[config.mk]
export PLATFORM = asap7
export DESIGN_NAME = shift_sched
export DESIGN_NICKNAME = d
export VERILOG_FILES = /design/src/rtl/shift_sched.sv
export SDC_FILE = /design/constraint.sdc
export NUM_CORES = 1
export LEC_CHECK = 0
export ABC_AREA = 0
export BUFFER_PORTS_ARGS = -buffer_cell BUFx2_ASAP7_75t_R
export CORE_MARGIN = 1.2
export CORE_UTILIZATION = 45
export CORNER = BC
export CTS_BUF_LIST = BUFx4_ASAP7_75t_R
export CTS_CLUSTER_SIZE = 16
export DETAILED_ROUTE_END_ITERATION = 8
export PLACE_DENSITY_LB_ADDON = 0.3
export RECOVER_POWER = 50
export SYNTH_ARGS = -nofsm -noshare
export SYNTH_HDL_FRONTEND = slang
export SYNTH_SLANG_ARGS = --single-unit
[constraint.sdc]
# times in ps, capacitances in fF
create_clock -name clk -period 215 [get_ports clk]
set_clock_uncertainty 20 [all_clocks]
set_input_delay 0 -clock clk [delete_from_list [all_inputs] [get_ports clk]]
set_output_delay 0 -clock clk [all_outputs]
set_load 2 [all_outputs]
[src/rtl/shift_sched.sv]
// Two-requester scheduler around one shared 16-bit SLL/SRA shifter; ROR is built from two passes.
// Optional feature macro: SHIFT_SCHED_ROR_EN (two-pass rotate-right on op 2'b10).
module shift_sched #(
    parameter int unsigned ARB_MODE = 1
) (
    input  logic        clk,
    input  logic        rst,
    input  logic        req_a_valid,
    output logic        req_a_ready,
    input  logic [1:0]  req_a_op,
    input  logic [15:0] req_a_data,
    input  logic [3:0]  req_a_shamt,
    input  logic        req_b_valid,
    output logic        req_b_ready,
    input  logic [1:0]  req_b_op,
    input  logic [15:0] req_b_data,
    input  logic [3:0]  req_b_shamt,
    output logic        res_valid,
    input  logic        res_ready,
    output logic [15:0] res_data,
    output logic        res_src,
    output logic        res_err,
    output logic        busy
);
    localparam int unsigned DW = 16;
    localparam int unsigned SW = 4;
    localparam logic [1:0] OP_ROR = 2'b10;
    localparam logic [1:0] OP_RSV = 2'b11;
`ifdef SHIFT_SCHED_ROR_EN
    localparam logic ROR_EN = 1'b1;
`else
    localparam logic ROR_EN = 1'b0;
`endif

    typedef enum logic [1:0] {IDLE, PASS1, PASS2, DONE} state_t;

    state_t        state, state_d;
    logic          rr_ptr, rr_ptr_d;
    logic [1:0]    op_q, op_d;
    logic [DW-1:0] data_q, data_d;
    logic [SW-1:0] shamt_q, shamt_d;
    logic          src_q, src_d;
    logic [DW-1:0] res_data_d;
    logic          res_src_d, res_err_d;
    logic          grant_b, unsupported;
    logic          sh_mode;
    logic [SW-1:0] sh_amt;
    logic [DW-1:0] sh_out;
`ifdef SHIFT_SCHED_ROR_EN
    logic [DW-1:0] tmp_q, tmp_d;
`endif

    // The single shared shifter: mode 0 = SLL, mode 1 = SRA
    always_comb begin : shifter
        if (sh_mode) sh_out = DW'($signed(data_q) >>> sh_amt);
        else         sh_out = data_q << sh_amt;
    end

    assign grant_b = req_b_valid && (!req_a_valid || ((ARB_MODE != 0) && rr_ptr));
    assign unsupported = (op_q == OP_RSV) || ((op_q == OP_ROR) && !ROR_EN);

    always_comb begin : next_state
        state_d     = state;
        rr_ptr_d    = rr_ptr;
        op_d        = op_q;
        data_d      = data_q;
        shamt_d     = shamt_q;
        src_d       = src_q;
        res_data_d  = res_data;
        res_src_d   = res_src;
        res_err_d   = res_err;
        req_a_ready = 1'b0;
        req_b_ready = 1'b0;
        sh_mode     = op_q[0];
        sh_amt      = shamt_q;
`ifdef SHIFT_SCHED_ROR_EN
        tmp_d       = tmp_q;
`endif
        case (state)
            IDLE: begin
                req_a_ready = req_a_valid && !grant_b;
                req_b_ready = grant_b;
                if (req_a_valid || req_b_valid) begin
                    op_d     = grant_b ? req_b_op    : req_a_op;
                    data_d   = grant_b ? req_b_data  : req_a_data;
                    shamt_d  = grant_b ? req_b_shamt : req_a_shamt;
                    src_d    = grant_b;
                    rr_ptr_d = !grant_b;
                    state_d  = PASS1;
                end
            end
            PASS1: begin
`ifdef SHIFT_SCHED_ROR_EN
                // Rotate: first pass builds the wrapped-around low bits
                if (op_q == OP_ROR) begin
                    sh_mode = 1'b0;
                    sh_amt  = SW'(4'd0 - shamt_q);
                    tmp_d   = sh_out;
                    state_d = PASS2;
                end else
`endif
                begin
                    res_src_d  = src_q;
                    res_err_d  = unsupported;
                    res_data_d = unsupported ? data_q : sh_out;
                    state_d    = DONE;
                end
            end
`ifdef SHIFT_SCHED_ROR_EN
            PASS2: begin
                // SRA then strip the sign fill so only the shifted-down bits remain
                sh_mode    = 1'b1;
                res_data_d = (sh_out & ({DW{1'b1}} >> shamt_q)) | tmp_q;
                res_src_d  = src_q;
                res_err_d  = 1'b0;
                state_d    = DONE;
            end
`endif
            DONE: begin
                if (res_ready) state_d = IDLE;
            end
            default: state_d = IDLE;
        endcase
    end

    always_ff @(posedge clk) begin : regs
        if (rst) begin
            state     <= IDLE;
            rr_ptr    <= 1'b0;
            op_q      <= 2'b00;
            data_q    <= '0;
            shamt_q   <= '0;
            src_q     <= 1'b0;
            res_valid <= 1'b0;
            res_data  <= '0;
            res_src   <= 1'b0;
            res_err   <= 1'b0;
            busy      <= 1'b0;
`ifdef SHIFT_SCHED_ROR_EN
            tmp_q     <= '0;
`endif
        end else begin
            state     <= state_d;
            rr_ptr    <= rr_ptr_d;
            op_q      <= op_d;
            data_q    <= data_d;
            shamt_q   <= shamt_d;
            src_q     <= src_d;
            res_valid <= (state_d == DONE);
            res_data  <= res_data_d;
            res_src   <= res_src_d;
            res_err   <= res_err_d;
            busy      <= (state_d != IDLE);
`ifdef SHIFT_SCHED_ROR_EN
            tmp_q     <= tmp_d;
`endif
        end
    end
endmodule

# Word level (Yosys, flattened, before mapping)

Cells that the tools add are included.

Logic and storage cells: 38
Output and inout bits: 22
Bits in registers: 46
Bits of input ports: 49

Shifts and indexed selects: 2
Reduce and logical (&&, ||, !) cells: 10
Eq/ne operators: 5
Multiplexer cells: 10

Operators by type and width:

| kind                                                             | number |
|---|---|
| 16-bit 2-to-1 mux                                                | 3 |
| 16-bit by 4-bit << shifter with 16-bit output                    | 1 |
| 16-bit by 4-bit >>> shifter with 16-bit output                   | 1 |
| 2-bit == test (second input constant)                            | 4 |
| 2-bit 2-to-1 mux                                                 | 3 |
| 2-bit one-hot mux with 3 select lines                            | 1 |
| 4-bit 2-to-1 mux                                                 | 1 |
| 1-bit logical OR                                                 | 3 |
| 2-bit by 1-bit == test with 1-bit output (second input constant) | 1 |
| 1-bit logical AND                                                | 2 |
| 1-bit zero test                                                  | 2 |
| 2-bit zero test                                                  | 1 |
| 1-bit 2-to-1 mux                                                 | 2 |
| 2-bit AND reduction                                              | 1 |
| 2-bit nonzero test                                               | 1 |

# Logic depth before layout (Yosys ltp)

Gate-level depths: netlist (run 1).

Depth after elaboration: 6
Gate-level depth with buffers: 9

# Worst setup path after synthesis (run 1)

OpenSTA, ideal clock, no wires.

Kind: register to register
Start: register shamt_q[1], in the netlist sh_amt[1]
End: register res_data[6]
Slack: 1.0 ps
Required time: 179.8 ps
Stages on the path, launching flop included: 9
Setup time: 15.2 ps
Data arrival time: 178.8 ps
Cells stage by stage: DFFHQNx1 -> BUFx6f -> BUFx12f -> NAND2x1 -> OA21x2 -> AO21x2 -> OA222x2 -> AO221x1 -> OA211x2

Word-level cells in the longest chain between the ends: 3
Elaborated cells on any way between the ends: 4
Those cells by class: shift: 2; mux: 2

Ends and longest elaborated chain:

| what                                                                                                                   | line   | text |
|---|---|---|
| start: declaration                                                                                                     | 41     | `logic [SW-1:0] shamt_q, shamt_d;` |
| start signal: assignment                                                                                               | 147    | `shamt_q <= shamt_d;` |
| 16-bit by 4-bit << shifter with 16-bit output / 16-bit by 4-bit >>> shifter with 16-bit output (equally long branches) | 56, 55 |  |
| 16-bit 2-to-1 mux (*)                                                                                                  | 55     | `if (sh_mode) sh_out = DW'($signed(data_q) >>> sh_amt);` |
| 16-bit 2-to-1 mux (*)                                                                                                  | 105    | `res_data_d = unsupported ? data_q : sh_out;` |
| end signal: assignment                                                                                                 | 150    | `res_data <= res_data_d;` |
| end: declaration                                                                                                       | 20     | `output logic [15:0] res_data,` |

Every way passes the cells marked *; elsewhere a longest branch is shown, timed or not.
A chain may end at the register's enable or synchronous reset.

# Worst setup path after layout (run 1)

Start: register shamt_q[1], in the netlist sh_amt[1]
End: register res_data[8]

Same word-level chain as after synthesis.

==> results of run 1 <==
[layout by cell type, fill, tap and decap left out, types with 3 or more instances in the layout]
cell type | Yosys | layout
AO21x2 | 3 | 6
INVx1 | 51 | 51
NAND2x2 | 0 | 3
OR4x1 | 6 | 6
AO32x1 | 4 | 4
AND2x4 | 1 | 5
DFFHQNx1 | 44 | 44
OR2x2 | 11 | 10
BUFx6f | 5 | 11
OR3x1 | 13 | 13
AND2x2 | 40 | 36
OA22x2 | 4 | 4
AND3x1 | 15 | 15
BUFx2 | 29 | 214
BUFx12f | 1 | 4
AO221x1 | 13 | 13
AOI21x1 | 12 | 12
BUFx4 | 0 | 5
BUFx3 | 5 | 68
AO222x2 | 12 | 12
NAND2x1 | 33 | 30
OAI21x1 | 12 | 12
INVx4 | 0 | 3
OA21x2 | 29 | 29
NOR2x1 | 15 | 15
AO21x1 | 35 | 32
AOI211x1 | 12 | 12
OA211x2 | 55 | 55
[metrics by stage]
step | hold slack (ps) | std cells | setup TNS [ps] | setup slack [ps] | util, %
3_3_place_gp | 7.25 | 662 | -30.9 | -5.61 | 55.8
3_5_place_dp | 7.69 | 662 | -51.7 | -6.88 | 55.8
2_1_floorplan | -6.78 | 479 | 0 | 1.01 | -
5_1_grt | 0.0741 | 822 | -80.0 | -9.31 | 66.9
4_1_cts | -11.7 | 814 | -23.7 | -3.99 | 65.6
6_report | -0.00600 | 822 | -36.4 | -6.36 | 66.9
[cell families after synthesis]
group                  count (synthesis)  synth area share (%)
AOI/OAI and AO/OA                    201                  43.6
buffers and inverters                 96                  11.1
DFF                                   44                  23.0
and+or+nand+nor                      138                  22.3
[sequential cells by signal (all words and copies together), names as in the netlist]
| name | cells |
|---|---|
| sh_amt | 4 |
| state | 1 |
| data_q | 16 |
| res_valid | 1 |
| src_q | 1 |
| op_q | 2 |
| rr_ptr | 1 |
| res_src | 1 |
| res_data | 16 |
| res_err | 1 |
[worst max-delay path: cells and delay by family (launching register included)]
family	cells	cell delay [ps]
buffers and inverters	2	37
DFF	1	44
and+or+nand+nor	3	47
AOI/OAI and AO/OA	3	69
[final cells by class]
type | count | area share, %
Multi-Input combinational cell | 339 | 46.7
Timing Repair Buffer | 297 | 30.3
Clock inverter | 3 | 0.346
Tap cell | 80 | 2.92
Clock buffer | 5 | 0.638
Sequential cell | 44 | 16.0
Inverter | 54 | 3.08
[timing repair]
item / in CTS / in global routing
resized for setup: 9 / 17
endpoints found under the setup margin: 9 / 16
hold buffers: 137 / 5
hold endpoints to repair: 30 / 5
gates cloned: 2 / 1
setup buffers: 5 / 2
pin swaps: 5 / 8
[report_power, final]
part,switching [mW],internal [mW],total [mW]
clock,0.117,0.0662,0.183
combinational,0.477,0.580,1.06
sequential,0.0426,0.385,0.428
[worst paths after layout]
check / start / cells after the start / endpoint
worst max-delay path: sh_amt[1]$_SDFFE_PP0P_ / 8 / res_data[8]$_SDFFE_PP0P_
worst max register to register: sh_amt[1]$_SDFFE_PP0P_ / 8 / res_data[8]$_SDFFE_PP0P_
worst min-delay path: req_b_data[0] / 6 / data_q[0]$_SDFFE_PP0P_
worst min register to register: res_data[11]$_SDFFE_PP0P_ / 2 / res_data[11]$_SDFFE_PP0P_
[per-layer routing]
layer | share of wire [%] | vias to the layer above
M3 | 49 | 527
M6 | 0.17 | 0
M7 | 0 | -
M1 | - | 2265
M5 | 4.8 | 4
M4 | 12 | 81
M2 | 34 | 3107
==> impl_metrics.csv, run 1 <==
group,metric,value,unit
drt,via_count,5984,
floorplan,num_rows,40,
yosys,yosysMostFrequentCell,"OA211x2",
drt,wirelength,1.77,mm
sta,max_clock_freq,4520,MHz
sta,finalHoldViolCount,1,
drt,drt-m2-wl,593,um
yosys,seq_area_frac_synth,23.0,%
placement,dpl.hpwl,1.24,mm
floorplan,die-area,183,um^2
grt,grt_overflow,0,
placement,gp_congestion,0.664,
status,status,"finished, violations left",
floorplan,die_x,13.5,um
sta,period_share,103,%
setup_path,arrival,246,ps
layout,multi_input_area,37.3,um^2
grt,gr-usage-m3,24.1,%
clock_network,cts_max_level,2,
drt,drt-wirelength-per-cell,2.15,um
floorplan,die_y,13.5,um
power,power_density,20900,mW/mm^2
setup_path,crit_path_end_kind,"flop",
clock_network,cts_buffers,5,
clock_network,clkTransAtPathRegs,23,ps
hold_path,worstHoldPathType,"in2reg",
drt,m4_length,216,um
yosys,postSynthNetCount,528,
power,p_leak,54.8,nW
status,failed_checks,"hold timing, setup timing",
layout,drive_above_1_share,63.9,%
clock_network,root_buffer,"BUFx4",
grt,grt_usage,11.4,%
setup_path,cp_slowest_cell,"DFFHQNx1",
setup_path,path_class,"reg2reg",
setup_path,path_max_fanout,17,
layout,fill_cells,549,
yosys,synth.area.top_cells,"DFFHQNx1 23%, OA211x2 11%, AND2x2 6.3%, AO21x1 5.5%, OA21x2 5.3%",
grt,grt_pass1_vias,5367,
layout,seqCellArea,12.8,um^2
grt,gr-usage-m4,3.00,%
placement,dpl_cell_area,66.7,um^2
yosys,synth_warnings,1,
yosys,async_flop_share,0,%
sta,tightest_slew,80.9,ps
yosys,synth_area_leader_cell,"DFFHQNx1",
drt,via_per_inst,7.28,
drt,drc,0,
sta,finalSetupViolations,11,
sta,max_slew_margin,74.7,%
setup_path,critPathMaxStageDelay,44,ps
layout,syn2layout_area_growth,43.3,%
clock_network,insertion_delay,45,ps
placement,portBuffers,70,
setup_path,crit_required,240,ps
grt,use_m2,24.8,%
layout,insertedDiodeCount,0,
setup_path,crit_top_cell,"OA211x2",
drt,ant_nets,0,
sta,drv_slew,0,
power,finalPower,1.67,mW
floorplan,core_area,120,um^2
drt,wl_m3,870,um
floorplan,initial_core_util,46.7,%
setup_path,crit_chain,"BUFx6f, BUFx12f, NAND2x1, OA211x2, AO21x1, AND2x2, OR4x1, OA211x2",
grt,grt_max_degree,21,
layout,final_nets,790,
run,maxCapViolCount,0,
drt,drt_first_iter_violations,184,
clock_network,cts_sinks,44,
power,ir_drop,0.0119,V
yosys,netlist_instances,479,
floorplan,ios,71,
layout,design_area,80.0,um^2
sta,rsz0062_at_grt,"true",
yosys,syn_area,55.8,um^2
sta,finalWorstPathRequiredPeriod,221,ps
sta,post-route-worst-setup-slack,-6.36,ps
setup_path,reg2reg_setup_slack,-6,ps
grt,grt_pass1_wl,2.68,mm
yosys,yosys_most_used_dff,"DFFHQNx1",
yosys,syn_area_per_cell,0.117,um^2
clock_network,clk_path_buf_depth,2,
clock_network,cts_tree,"done",
setup_path,critPathLaunchType,"flop",
yosys,synth.top_cell.area_share,23.0,%
grt,grt_busiest_layer,"M2",
drt,firstDrtPassIters,4,
yosys,synthTopCellsByCount,"55 x OA211x2, 51 x INVx1, 44 x DFFHQNx1",
yosys,synth-seq-cells,44,
yosys,ys_types,37,
sta,whs,-0.00600,ps
Power figures use the tool's default switching activity.
==> run 2: changes to the inputs <==
CORE_UTILIZATION = 30   (was 45)
clock period = 200 ps   (was 215 ps; I/O delays follow)
==> run 2 against run 1 <==
Effect of this change:
- the run still ends with hold timing, setup timing unresolved
- sequential cell count unchanged
- sequential share of layout area down 0.56 points
- register-to-register slack worse by 14 ps
- critical endpoint is now res_data[3]$_SDFFE_PP0P_
- via count up 0.82%
- largest cell class unchanged
- wire length up 6.2%
- highest routed layer is now M5
==> impl_metrics.csv, run 2 (synthesized netlist as in run 1, its figures left out) <==
group,metric,value,unit
power,finalPower,1.80,mW
drt,firstDrtPassIters,4,
drt,ant_nets,0,
setup_path,path_class,"reg2reg",
status,failed_checks,"hold timing, setup timing",
sta,drv_slew,0,
drt,drt-wirelength-per-cell,2.15,um
setup_path,path_buf_inv,2,
setup_path,crit_chain,"BUFx6f, BUFx3, AND2x4, AO21x2, AO21x2, OA211x2, OR4x1, AOI21x1",
drt,wirelength,1.88,mm
layout,final_nets,821,
clock_network,cts_tree,"done",
floorplan,initial_core_util,31.1,%
clock_network,insertion_delay,45,ps
placement,dpl.hpwl,1.37,mm
run,maxCapViolCount,0,
power,power_density,21700,mW/mm^2
layout,layout_common_cells,"222 x BUFx2, 86 x BUFx3, 55 x OA211x2",
sta,tightest_slew,70.5,ps
drt,drc,0,
placement,dpl_cell_area,69.7,um^2
layout,final_core_util,46.2,%
clock_network,root_buffer,"BUFx4",
sta,period_share,110,%
sta,rsz0062_at_grt,"true",
sta,finalWorstPathRequiredPeriod,220,ps
grt,grt_max_degree,21,
layout,final_common_cell,"BUFx2",
floorplan,die_x,16.0,um
placement,portBuffers,70,
grt,grt_usage,8.70,%
clock_network,clk_path_buf_depth,2,
drt,drt_first_iter_violations,134,
sta,finalSetupViolations,16,
sta,post-route-worst-setup-slack,-20.1,ps
floorplan,core_area,179,um^2
power,p_leak,56.8,nW
layout,drive_above_1_share,65.3,%
floorplan,ios,71,
clock_network,cts_buffers,5,
setup_path,crit_required,215,ps
setup_path,critPathMaxStageDelay,39,ps
sta,setup_tns,-217,ps
power,ir_drop,0.00504,V
setup_path,crit_path_end_kind,"flop",
drt,via_per_inst,6.93,
layout,design_area,82.8,um^2
floorplan,die-area,257,um^2
setup_path,critPathLaunchType,"flop",
status,status,"finished, violations left",
setup_path,arrival,235,ps
setup_path,critPathTopFamily,"compound AO/OA/AOI/OAI gates",
clock_network,clkTransAtPathRegs,18,ps
sta,finalHoldViolCount,1,
layout,insertedDiodeCount,0,
floorplan,num_rows,49,
placement,gp_congestion,0.601,
setup_path,cp_slowest_cell,"DFFHQNx1",
floorplan,die_y,16.0,um
setup_path,crit_top_cell,"AO21x2",
sta,max_slew_margin,78.0,%
drt,via_count,6033,
setup_path,path_max_fanout,11,
clock_network,cts_max_level,2,
layout,syn2layout_area_growth,48.4,%
grt,grt_pass1_wl,2.87,mm
clock_network,cts_sinks,44,
hold_path,worstHoldPathType,"in2reg",
sta,whs,-0.0311,ps
grt,grt_pass1_vias,5606,
grt,grt_overflow,0,
sta,max_clock_freq,4540,MHz
run 2: cell count changes in the layout (fill, tap and decap cells not counted), moves of 2 or more:
cell	change
BUFx3	+18
BUFx2	+8
BUFx6f	+6
AO21x1	-3
AO21x2	+3
BUFx12f	-3
INVx4	-3
NAND2x1	+3
NAND2x2	-3
BUFx4f	+2
INVx2	+2
run 2: metrics by stage:
stage	instances	setup WS [ps]
floorplan	479	-13.2
global placement	703	-20.0
detailed placement	703	-20.6
CTS	861	-18.1
global route	871	-23.6
finish	871	-20.1
run 2: where the power goes:
part | leakage (nW) | internal (mW) | switching [mW]
clock | 0.495 | 0.0661 | 0.117
combinational | 49.1 | 0.637 | 0.521
sequential | 7.15 | 0.414 | 0.0414
run 2: worst min-delay path: cells and delay by family:
family                 cells  cell delay (ps)
buffers and inverters      5               51
AOI/OAI and AO/OA          2               26
run 2: path summary, 6_finish.rpt:
check                              end                 startpoint  slack, ps  cells after the start
min            data_q[10]$_SDFFE_PP0P_             req_b_data[10]      -0.03                      7
max           res_data[3]$_SDFFE_PP0P_     sh_amt[1]$_SDFFE_PP0P_        -20                      8
max reg2reg   res_data[3]$_SDFFE_PP0P_     sh_amt[1]$_SDFFE_PP0P_        -20                      8
min reg2reg  res_data[12]$_SDFFE_PP0P_  res_data[12]$_SDFFE_PP0P_         24                      2
run 2: what timing repair did:
item                                   in CTS  in global routing
gates resized for setup                     8                  6
hold buffers                              144                  8
endpoints found under the hold margin      31                  7
cloned                                      0                  0
setup buffers                               6                  2
setup endpoints to repair                  18                 26
pin swaps                                   3                  6
run 2: per-layer routing:
layer,wire (um),part of all wire (%),GRT usage (%)
M2,686,37,18.6
M3,966,51,18.8
M4,173,9.2,2.61
M5,50,2.7,1.80
M6,0,0,0
M7,0,0,0
run 2: layout make-up:
class                           instances  area, um^2
Timing Repair Buffer                  328        26.7
Fill cell                             817        96.5
Tap cell                               98        2.86
Multi-Input combinational cell        339        37.3
Clock inverter                          3       0.190
Inverter                               54        2.46
Clock buffer                            5       0.510
Sequential cell                        44        12.8
